<file path="src/rtl/alu_decode_stage.sv">
`default_nettype none
// ============================================================================
// Module   : alu_decode_stage
// Purpose  : Decode / operand-fetch stage in front of the ALU. Accepts RV32I
//            OP and OP-IMM instructions over valid/ready and reads operands
//            from an internal register file (x0 is hard-wired to zero). It
//            hands ALU-ready operands downstream through a 2-entry elastic
//            buffer. Other opcodes, and OP/OP-IMM encodings with bad func7,
//            are consumed and flagged on illegal_o.
// Ports    : clk_i / rst_ni        clock, asynchronous active-low reset
//            flush_i               drop every buffered entry
//            inst_i / inst_valid_i / inst_ready_o   instruction handshake
//            wb_en_i / wb_addr_i / wb_data_i        register writeback
//            data1_o / data2_o / opcode_o / func3_o / func7_o / rd_o
//                                  operands and control towards the ALU
//            valid_o / ready_i     downstream handshake
//            illegal_o             one-cycle pulse for an undecodable instr
// Revision : 1.0 - initial release
// ============================================================================
module alu_decode_stage #(
    parameter int REGISTER_SIZE = 32,
    parameter int NUM_REGS      = 32
) (
    input  logic                     clk_i,
    input  logic                     rst_ni,
    input  logic                     flush_i,
    input  logic [31:0]              inst_i,
    input  logic                     inst_valid_i,
    output logic                     inst_ready_o,
    input  logic                     wb_en_i,
    input  logic [4:0]               wb_addr_i,
    input  logic [REGISTER_SIZE-1:0] wb_data_i,
    output logic [REGISTER_SIZE-1:0] data1_o,
    output logic [REGISTER_SIZE-1:0] data2_o,
    output logic [6:0]               opcode_o,
    output logic [2:0]               func3_o,
    output logic [6:0]               func7_o,
    output logic [4:0]               rd_o,
    output logic                     valid_o,
    input  logic                     ready_i,
    output logic                     illegal_o
);

    localparam logic [6:0] c_OPC_OP     = 7'b0110011;
    localparam logic [6:0] c_OPC_IMM    = 7'b0010011;
    localparam logic [6:0] c_F7_ALT     = 7'b0100000;

    localparam logic [1:0] c_ST_EMPTY   = 2'd0;
    localparam logic [1:0] c_ST_ONE     = 2'd1;
    localparam logic [1:0] c_ST_TWO     = 2'd2;

    typedef struct packed {
        logic [REGISTER_SIZE-1:0] data1;
        logic [REGISTER_SIZE-1:0] data2;
        logic [2:0]               func3;
        logic [6:0]               func7;
        logic [4:0]               rd;
    } entry_t;

    // ------------------------------------------------------------------
    // Instruction fields
    // ------------------------------------------------------------------
    logic [6:0] w_opcode;
    logic [4:0] w_rd;
    logic [2:0] w_func3;
    logic [4:0] w_rs1;
    logic [4:0] w_rs2;
    logic [6:0] w_func7;
    logic       w_is_op;
    logic       w_is_imm;
    logic       w_is_shift;

    assign w_opcode   = inst_i[6:0];
    assign w_rd       = inst_i[11:7];
    assign w_func3    = inst_i[14:12];
    assign w_rs1      = inst_i[19:15];
    assign w_rs2      = inst_i[24:20];
    assign w_func7    = inst_i[31:25];
    assign w_is_op    = (w_opcode == c_OPC_OP);
    assign w_is_imm   = (w_opcode == c_OPC_IMM);
    // For OP-IMM shifts the upper immediate bits act as func7.
    assign w_is_shift = w_is_imm && ((w_func3 == 3'b001) || (w_func3 == 3'b101));

    // ------------------------------------------------------------------
    // Register file
    // ------------------------------------------------------------------
    logic [REGISTER_SIZE-1:0] r_regs [NUM_REGS];
    logic [REGISTER_SIZE-1:0] w_rs1_val;
    logic [REGISTER_SIZE-1:0] w_rs2_val;

    always_ff @(posedge clk_i or negedge rst_ni) begin
        if (!rst_ni) begin
            for (int i = 0; i < NUM_REGS; i++) begin
                r_regs[i] <= '0;
            end
        end else if (wb_en_i && (wb_addr_i != 5'd0)) begin
            r_regs[wb_addr_i] <= wb_data_i;
        end
    end

    // Reads see a same-cycle writeback so the producer need not stall.
    always_comb begin
        w_rs1_val = '0;
        w_rs2_val = '0;
        if (w_rs1 != 5'd0) begin
            w_rs1_val = (wb_en_i && (wb_addr_i == w_rs1)) ? wb_data_i : r_regs[w_rs1];
        end
        if (w_rs2 != 5'd0) begin
            w_rs2_val = (wb_en_i && (wb_addr_i == w_rs2)) ? wb_data_i : r_regs[w_rs2];
        end
    end

    // ------------------------------------------------------------------
    // Legality and new-entry formation
    // ------------------------------------------------------------------
    logic   w_illegal;
    entry_t w_new;

    always_comb begin
        w_illegal = 1'b1;
        if (w_is_op) begin
            // Only base ops (func7=0) and SUB/SRA (func7=0100000) exist.
            w_illegal = !((w_func7 == 7'd0) ||
                          ((w_func7 == c_F7_ALT) &&
                           ((w_func3 == 3'b000) || (w_func3 == 3'b101))));
        end else if (w_is_imm) begin
            if (w_func3 == 3'b001) begin
                w_illegal = (w_func7 != 7'd0);
            end else if (w_func3 == 3'b101) begin
                w_illegal = !((w_func7 == 7'd0) || (w_func7 == c_F7_ALT));
            end else begin
                w_illegal = 1'b0;
            end
        end
    end

    always_comb begin
        w_new       = '0;
        w_new.data1 = w_rs1_val;
        w_new.data2 = w_is_op ? w_rs2_val
                              : {{(REGISTER_SIZE-12){inst_i[31]}}, inst_i[31:20]};
        w_new.func3 = w_func3;
        w_new.func7 = (w_is_op || w_is_shift) ? w_func7 : 7'd0;
        w_new.rd    = w_rd;
    end

    // ------------------------------------------------------------------
    // Handshake
    // ------------------------------------------------------------------
    logic w_accept;
    logic w_push;
    logic w_pop;

    assign w_accept = inst_valid_i && inst_ready_o;
    assign w_push   = w_accept && !w_illegal && !flush_i;
    assign w_pop    = valid_o && ready_i;

    // ------------------------------------------------------------------
    // Buffer FSM: state register / next state / outputs
    // ------------------------------------------------------------------
    logic [1:0] r_state;
    logic [1:0] w_state_next;

    always_ff @(posedge clk_i or negedge rst_ni) begin
        if (!rst_ni) begin
            r_state <= c_ST_EMPTY;
        end else begin
            r_state <= w_state_next;
        end
    end

    always_comb begin
        w_state_next = r_state;
        case (r_state)
            c_ST_EMPTY: if (w_push) w_state_next = c_ST_ONE;
            c_ST_ONE: begin
                if (w_push && !w_pop)      w_state_next = c_ST_TWO;
                else if (w_pop && !w_push) w_state_next = c_ST_EMPTY;
            end
            c_ST_TWO:   if (w_pop) w_state_next = c_ST_ONE;
            default:    w_state_next = c_ST_EMPTY;
        endcase
        if (flush_i) begin
            w_state_next = c_ST_EMPTY;
        end
    end

    always_comb begin
        valid_o      = (r_state == c_ST_ONE) || (r_state == c_ST_TWO);
        inst_ready_o = (r_state != c_ST_TWO);
        opcode_o     = valid_o ? c_OPC_OP : 7'd0;
    end

    // ------------------------------------------------------------------
    // Head / skid storage. Head always drives the ALU; the skid slot
    // only fills when a push arrives while the head is stalled.
    // ------------------------------------------------------------------
    entry_t r_head;
    entry_t r_skid;

    always_ff @(posedge clk_i or negedge rst_ni) begin
        if (!rst_ni) begin
            r_head <= '0;
            r_skid <= '0;
        end else begin
            case (r_state)
                c_ST_EMPTY: if (w_push) r_head <= w_new;
                c_ST_ONE: begin
                    if (w_push) begin
                        if (w_pop) r_head <= w_new;
                        else       r_skid <= w_new;
                    end
                end
                c_ST_TWO:   if (w_pop) r_head <= r_skid;
                default:    ;
            endcase
        end
    end

    assign data1_o = r_head.data1;
    assign data2_o = r_head.data2;
    assign func3_o = r_head.func3;
    assign func7_o = r_head.func7;
    assign rd_o    = r_head.rd;

    // ------------------------------------------------------------------
    // Illegal pulse
    // ------------------------------------------------------------------
    logic r_illegal;

    always_ff @(posedge clk_i or negedge rst_ni) begin
        if (!rst_ni) begin
            r_illegal <= 1'b0;
        end else begin
            r_illegal <= w_accept && w_illegal && !flush_i;
        end
    end

    assign illegal_o = r_illegal;

endmodule
`default_nettype wire

</file>
<file path="config.mk">
export PLATFORM = asap7
export DESIGN_NAME = alu_decode_stage
export DESIGN_NICKNAME = d
export VERILOG_FILES = /design/src/rtl/alu_decode_stage.sv
export SDC_FILE = /design/constraint.sdc
export NUM_CORES = 2
export LEC_CHECK = 0
export BUFFER_PORTS_ARGS = -buffer_cell BUFx2_ASAP7_75t_R
export CAP_MARGIN = 20
export CORE_MARGIN = 1.5
export CORE_UTILIZATION = 57
export CORNER = BC
export DETAILED_ROUTE_END_ITERATION = 10
export GPL_TIMING_DRIVEN = 0
export PLACE_DENSITY = 0.79
export SLEW_MARGIN = 20
export SYNTH_ARGS = -nofsm -noshare
export SYNTH_HDL_FRONTEND = slang
export SYNTH_SLANG_ARGS = --single-unit
export TNS_END_PERCENT = 100
</file>
<file path="constraint.sdc">
# times in ps, capacitances in fF
create_clock -name clk_i -period 240 [get_ports clk_i]
set_clock_uncertainty 20 [all_clocks]
set_input_delay 24 -clock clk_i [delete_from_list [all_inputs] [get_ports clk_i]]
set_output_delay 24 -clock clk_i [all_outputs]
set_load 2 [all_outputs]
</file>
---- Word-level counts from Yosys, hierarchy flattened ----
Index checks and enable logic that the tools add are counted.
storage, ports and cells
  flip-flop bits (word level) ............. 1185
  input bits .............................. 75
operators by class
  $lt $le $gt $ge ......................... 4
  reduce and logical (&&, ||, !) cells .... 37
  mux-type cells .......................... 31
  equal/unequal tests ..................... 17
  bitwise operators ....................... 4
operators with widths
  kind                                                                          number
  1024-bit bitwise mux                                                          1
  32-bit binary-select mux with 5-bit select                                    2
  32-bit 2-to-1 mux                                                             10
  79-bit 2-to-1 mux                                                             4
  79-bit case mux with 3 select lines                                           1
  32-bit demux with 5-bit select                                                1
  6-bit greater-or-equal comparator, second input constant                      3
  5-bit inverter with 6-bit output                                              3
  5-bit nonzero test                                                            3
  7-bit by 6-bit equality test with 1-bit output, second input constant         2
  1-bit logical AND                                                             14
  5-bit equality test                                                           2
  2-bit 2-to-1 mux                                                              5
  2-bit inequality test, second input constant                                  5
  7-bit by 5-bit equality test with 1-bit output, second input constant         1
  7-bit zero test                                                               1
  7-bit 2-to-1 mux                                                              1
  7-bit nonzero test                                                            1
  1-bit zero test                                                               6
  1-bit logical OR                                                              6
  6-bit by 1-bit less-than comparator with 1-bit output, second input constant  1
  6-bit 2-to-1 mux                                                              1
  3-bit inequality test, second input constant                                  2
  2-bit case mux with 3 select lines                                            1
  other kinds (12)                                                              16

---- Longest topological paths before layout ----
  word-level depth ........................ 16
  depth in mapped cells ................... 12
  mapped depth without buffers ............ 7

---- Least setup slack after synthesis ----
No wires, ideal clock.
  kind .................................... flip-flop to flip-flop
  start point ............................. register r_state[1]
  end point ............................... register r_skid[26] in the netlist's numbering
  cell stages (with the launch flop) ...... 9
  path slack .............................. -22.7 ps
  setup time .............................. 14.8 ps
  arrival ................................. 227.9 ps
  buffers on the path ..................... 2
  path through ............................ DFFASRHQNx1 -> INVx1 -> OR3x1 -> OR3x1 -> OR3x1 -> BUFx2 -> BUFx2 -> NAND2x1 -> OA211x2
on the way
  cells in the longest elaborated chain, start to end .. 5
  elaborated cells between the ends (all ways) .. 10
RTL lines
  item                                                   line      source
  start, declared                                        161       logic [1:0] r_state;
  start signal, assigned                                 166       r_state <= c_ST_EMPTY;
  start signal, assigned                                 168       r_state <= w_state_next;
  2-bit inequality test (tied with other cells)          190       inst_ready_o = (r_state != c_ST_TWO);
  1-bit logical AND or 1-bit logical OR (tied branches)  154, 189
  1-bit logical AND, on equally long branches            155, 156
  1-bit logical AND or 1-bit inverter (tied branches)    n/a
  3-bit AND reduction (no source line) (*)               n/a
  end signal, assigned                                   211       else r_skid <= w_new;
  end, declared                                          199       entry_t r_skid;
Every way passes the cells marked *; elsewhere a longest branch is shown, timed or not.
A chain may end at the register's enable or synchronous reset.

---- Worst setup path in the final report ----
  start point ............................. register r_state[1]
  end point ............................... register r_skid[21] in the netlist's numbering
Same word-level chain as after synthesis.

==> results.toml <==
[clock_network]
cts_tree = "built"
cts_made_buffers = 60
cts-htree-levels = 2
clkSlewWorstSetupHoldPaths_ps = 16
cts.path.max_buffers = 3
root_buffer = "BUFx16f"
cts_sinks = 1153
insertion_delay_ps = 89

[pwr]
p_comb_frac = 0.321
total_leakage_power_nw = 663.5
seqPwrFrac = 0.415
p_int_mw = 16.40
clock_power_share = 0.264
peakVddDrop_uv = 14710
sw_frac_of_total = 0.3490
p_per_area_nw_per_um2 = 20640
p_switching_mw = 8.789

[global_routing]
grt_use_total = 0.2638
grt_pass1_vias = 82380
grt_pass1_wl_mm = 63.67
grt_max_degree = 98
overflow = 0

[sta]
maxSlewViolCount = 0
fin_hold_ws_ps = 4.916
hold_viol = 0
final.setup.tns_ps = -6663
tightest_slew_ps = 283.3
finalSetupViolations = 231
grt_setup_unrepaired = "true"
max_clock_freq_mhz = 3503
worst_slack_ps = -45.50
finalCritPeriodShare = 1.190
slew_headroom = 0.1148
min_period_ps = 285.5

[setup_path]
path_cells = "INVx2, BUFx6f, OR3x2, OR3x1, OR3x2, BUFx6f, BUFx6f, BUFx12f, AND2x4, AOI21x1"
cp_data_required_time_ps = 286
crit_buf_inv = 5
cpMostUsedCell = "BUFx6f"
crit_fanout = 5
max_stage_delay_ps = 55
rrSetupSlack_ps = -45
critPathTopFamily = "simple AND/OR/NAND/NOR gates"
reg2reg_depth = 10
timing.rr.start = "r_state[1]"
startpoint_type = "register"
end_kind = "register"
slowest_stage = "DFFASRHQNx1"
path_class = "reg2reg"
r2r-end = "r_skid[21]"
critical_path_arrival_ps = 331

[final_layout]
final_cell_mix = "1,274 x AO21x1, 1,153 x BUFx2, 1,153 x DFFASRHQNx1, 1,153 x TIEHIx1, 1,076 x NOR2x1"
drive_above_1_share = 0.2873
syn2layout_area_growth_pct = 15.03
fill_cells = 9040
final_common_cell = "AO21x1"
final_util = 0.6595
design_area_um2 = 1220
diodes = 0
nets = 10120

[yosys]
synth-async-reset-ratio = 1.000
ys_ff_latch = 1153
seq_area_frac_synth = 0.4121
synth_cell_type_count = 43
syn_area_um2 = 1061
syn_avg_cell_area_um2 = 0.1289
syn_inst = 8227
synthFlopType = "DFFASRHQNx1"
yosys_warnings = 1

[floorplan]
initial_core_util = 0.5733
core_area_um2 = 1850
die_h_um = 46.14
boundaryPins = 164
fp-row-count = 159
dieArea_um2 = 2128
fp.dieW_um = 46.14

[placement]
dpl-instance-area_um2 = 1139
io_buffer_count = 156
dpl.hpwl_mm = 35.65
place_ws_ps = -102.2
gp_congestion = 0.8164

[detailed_routing]
drt_wl_total_mm = 49.93
ant_nets = 0
vias_per_cell = 10.05
wl_per_cell_um = 4.759
initialDrtViolationCount = 4749
drcViolationCount = 0
first_pass_iters = 5
vias = 105400

[outcome]
status = "finished with violations"
violations = "negative setup slack"

[job]
max-cap-violations = 0

[hold_path]
min_path_type = "in2async"
-- cell usage after synthesis (8+ instances only) --
master,number,share of area
NOR2x1,1081,0.089
BUFx2,744,0.051
AO21x1,1274,0.11
INVx1,760,0.031
OAI22x1,18,0.0025
OR3x1,376,0.031
AND2x2,125,0.010
BUFx3,54,0.0045
OR4x1,33,0.0032
OA21x2,197,0.019
DFFASRHQNx1,1153,0.41
OA33x2,13,0.0018
AND3x1,117,0.0097
AOI22x1,8,0.0011
AND4x1,22,0.0021
OR2x2,38,0.0031
AO32x1,31,0.0034
AO22x1,10,0.0012
AOI211x1,13,0.0021
AOI21x1,25,0.0027
AO221x1,65,0.0089
NAND2x1,960,0.079
AO33x2,10,0.0014
OA211x2,915,0.10
OA22x2,22,0.0030
OAI21x1,112,0.012
-- cell type report --
class | count | area [um2] | area share
repair buffers | 602 | 56.80 | 0.04656
flip-flops and latches | 1153 | 437.1 | 0.3583
multi-input cells | 5508 | 532.8 | 0.4367
well taps | 398 | 11.61 | 0.009513
inverters | 761 | 33.59 | 0.02753
tie cells | 1156 | 50.56 | 0.04144
clock inverters | 32 | 3.849 | 0.003155
clock buffers | 80 | 29.32 | 0.02403
plain buffers | 801 | 64.39 | 0.05277
-- stage by stage --
step	total power, mW	std cells
finish	25.19	10490
CTS	24.56	10460
global placement	18.26	9935
floorplan	16.32	9381
detailed placement	17.98	9948
global route	25.31	10490
-- sequential cells by signal (all words and copies together), names as in the netlist --
register and count:
r_skid 79, data1_o 32, func7_o 7, r_state 2, func3_o 3, rd_o 5
illegal_o 1, data2_o 32, r_regs 992
-- layer usage --
metal / track usage / vias to the layer above / wire length, um
M4: 0.2000 / 4569 / 12110
M7: 0.004610 / - / 232
M5: 0.1425 / 1214 / 4999
M2: 0.4753 / 52530 / 10140
M1: - / 30270 / -
M6: 0.04029 / 144 / 1767
M3: 0.4771 / 16690 / 20680
-- power groups by stage --
stage	combinational, mW	sequential, mW	clock (mW)
global placement	7.31	11.0	0
CTS	7.69	10.4	6.49
global route	8.14	10.5	6.70
detailed placement	7.48	10.5	0
floorplan	6.10	10.2	0
finish	8.09	10.5	6.64
-- worst max path at each step --
stage                          start          end  slack [ps]  cells after the start
after floorplan           r_state[1]   r_skid[26]          -3                      8
after global placement        rst_ni  r_regs[165]       -1481                      1
after detailed placement  inst_i[17]  data1_o[23]        -102                     10
after CTS                 r_state[1]  opcode_o[5]         -37                      5
after global routing      r_state[1]   r_skid[21]         -46                     10
final                     r_state[1]   r_skid[21]         -45                     10
-- worst reg2reg max path, stage delays in order, from the launching register on --
cell and delay (ps):
DFFASRHQNx1 55, INVx2 14, BUFx6f 15, OR3x2 28, OR3x1 28, OR3x2 33, BUFx6f 19, BUFx6f 16
BUFx12f 15, AND2x4 17, AOI21x1 10
-- timing repair --
item,CTS,global route
pin swaps,59,35
hold endpoints to repair,1449,48
setup buffers,53,17
endpoints found under the setup margin,196,486
cloned,21,17
hold buffers,324,3
-- logic make-up (layout without fill, tap and decap cells) --
| logic type | after synthesis | in the layout | synth area share |
|---|---|---|---|
| xor gates and xnor gates | 7 | 7 | 0.001059 |
| DFF | 1153 | 1153 | 0.4121 |
| other | 2 | 1156 | 0.00008248 |
| and+or+nand+nor | 2769 | 2770 | 0.2300 |
| AOI/OAI and AO/OA | 2731 | 2731 | 0.2690 |
| buffers and inverters | 1565 | 2276 | 0.08776 |
Note: power is estimated with default switching activity, not from simulation.
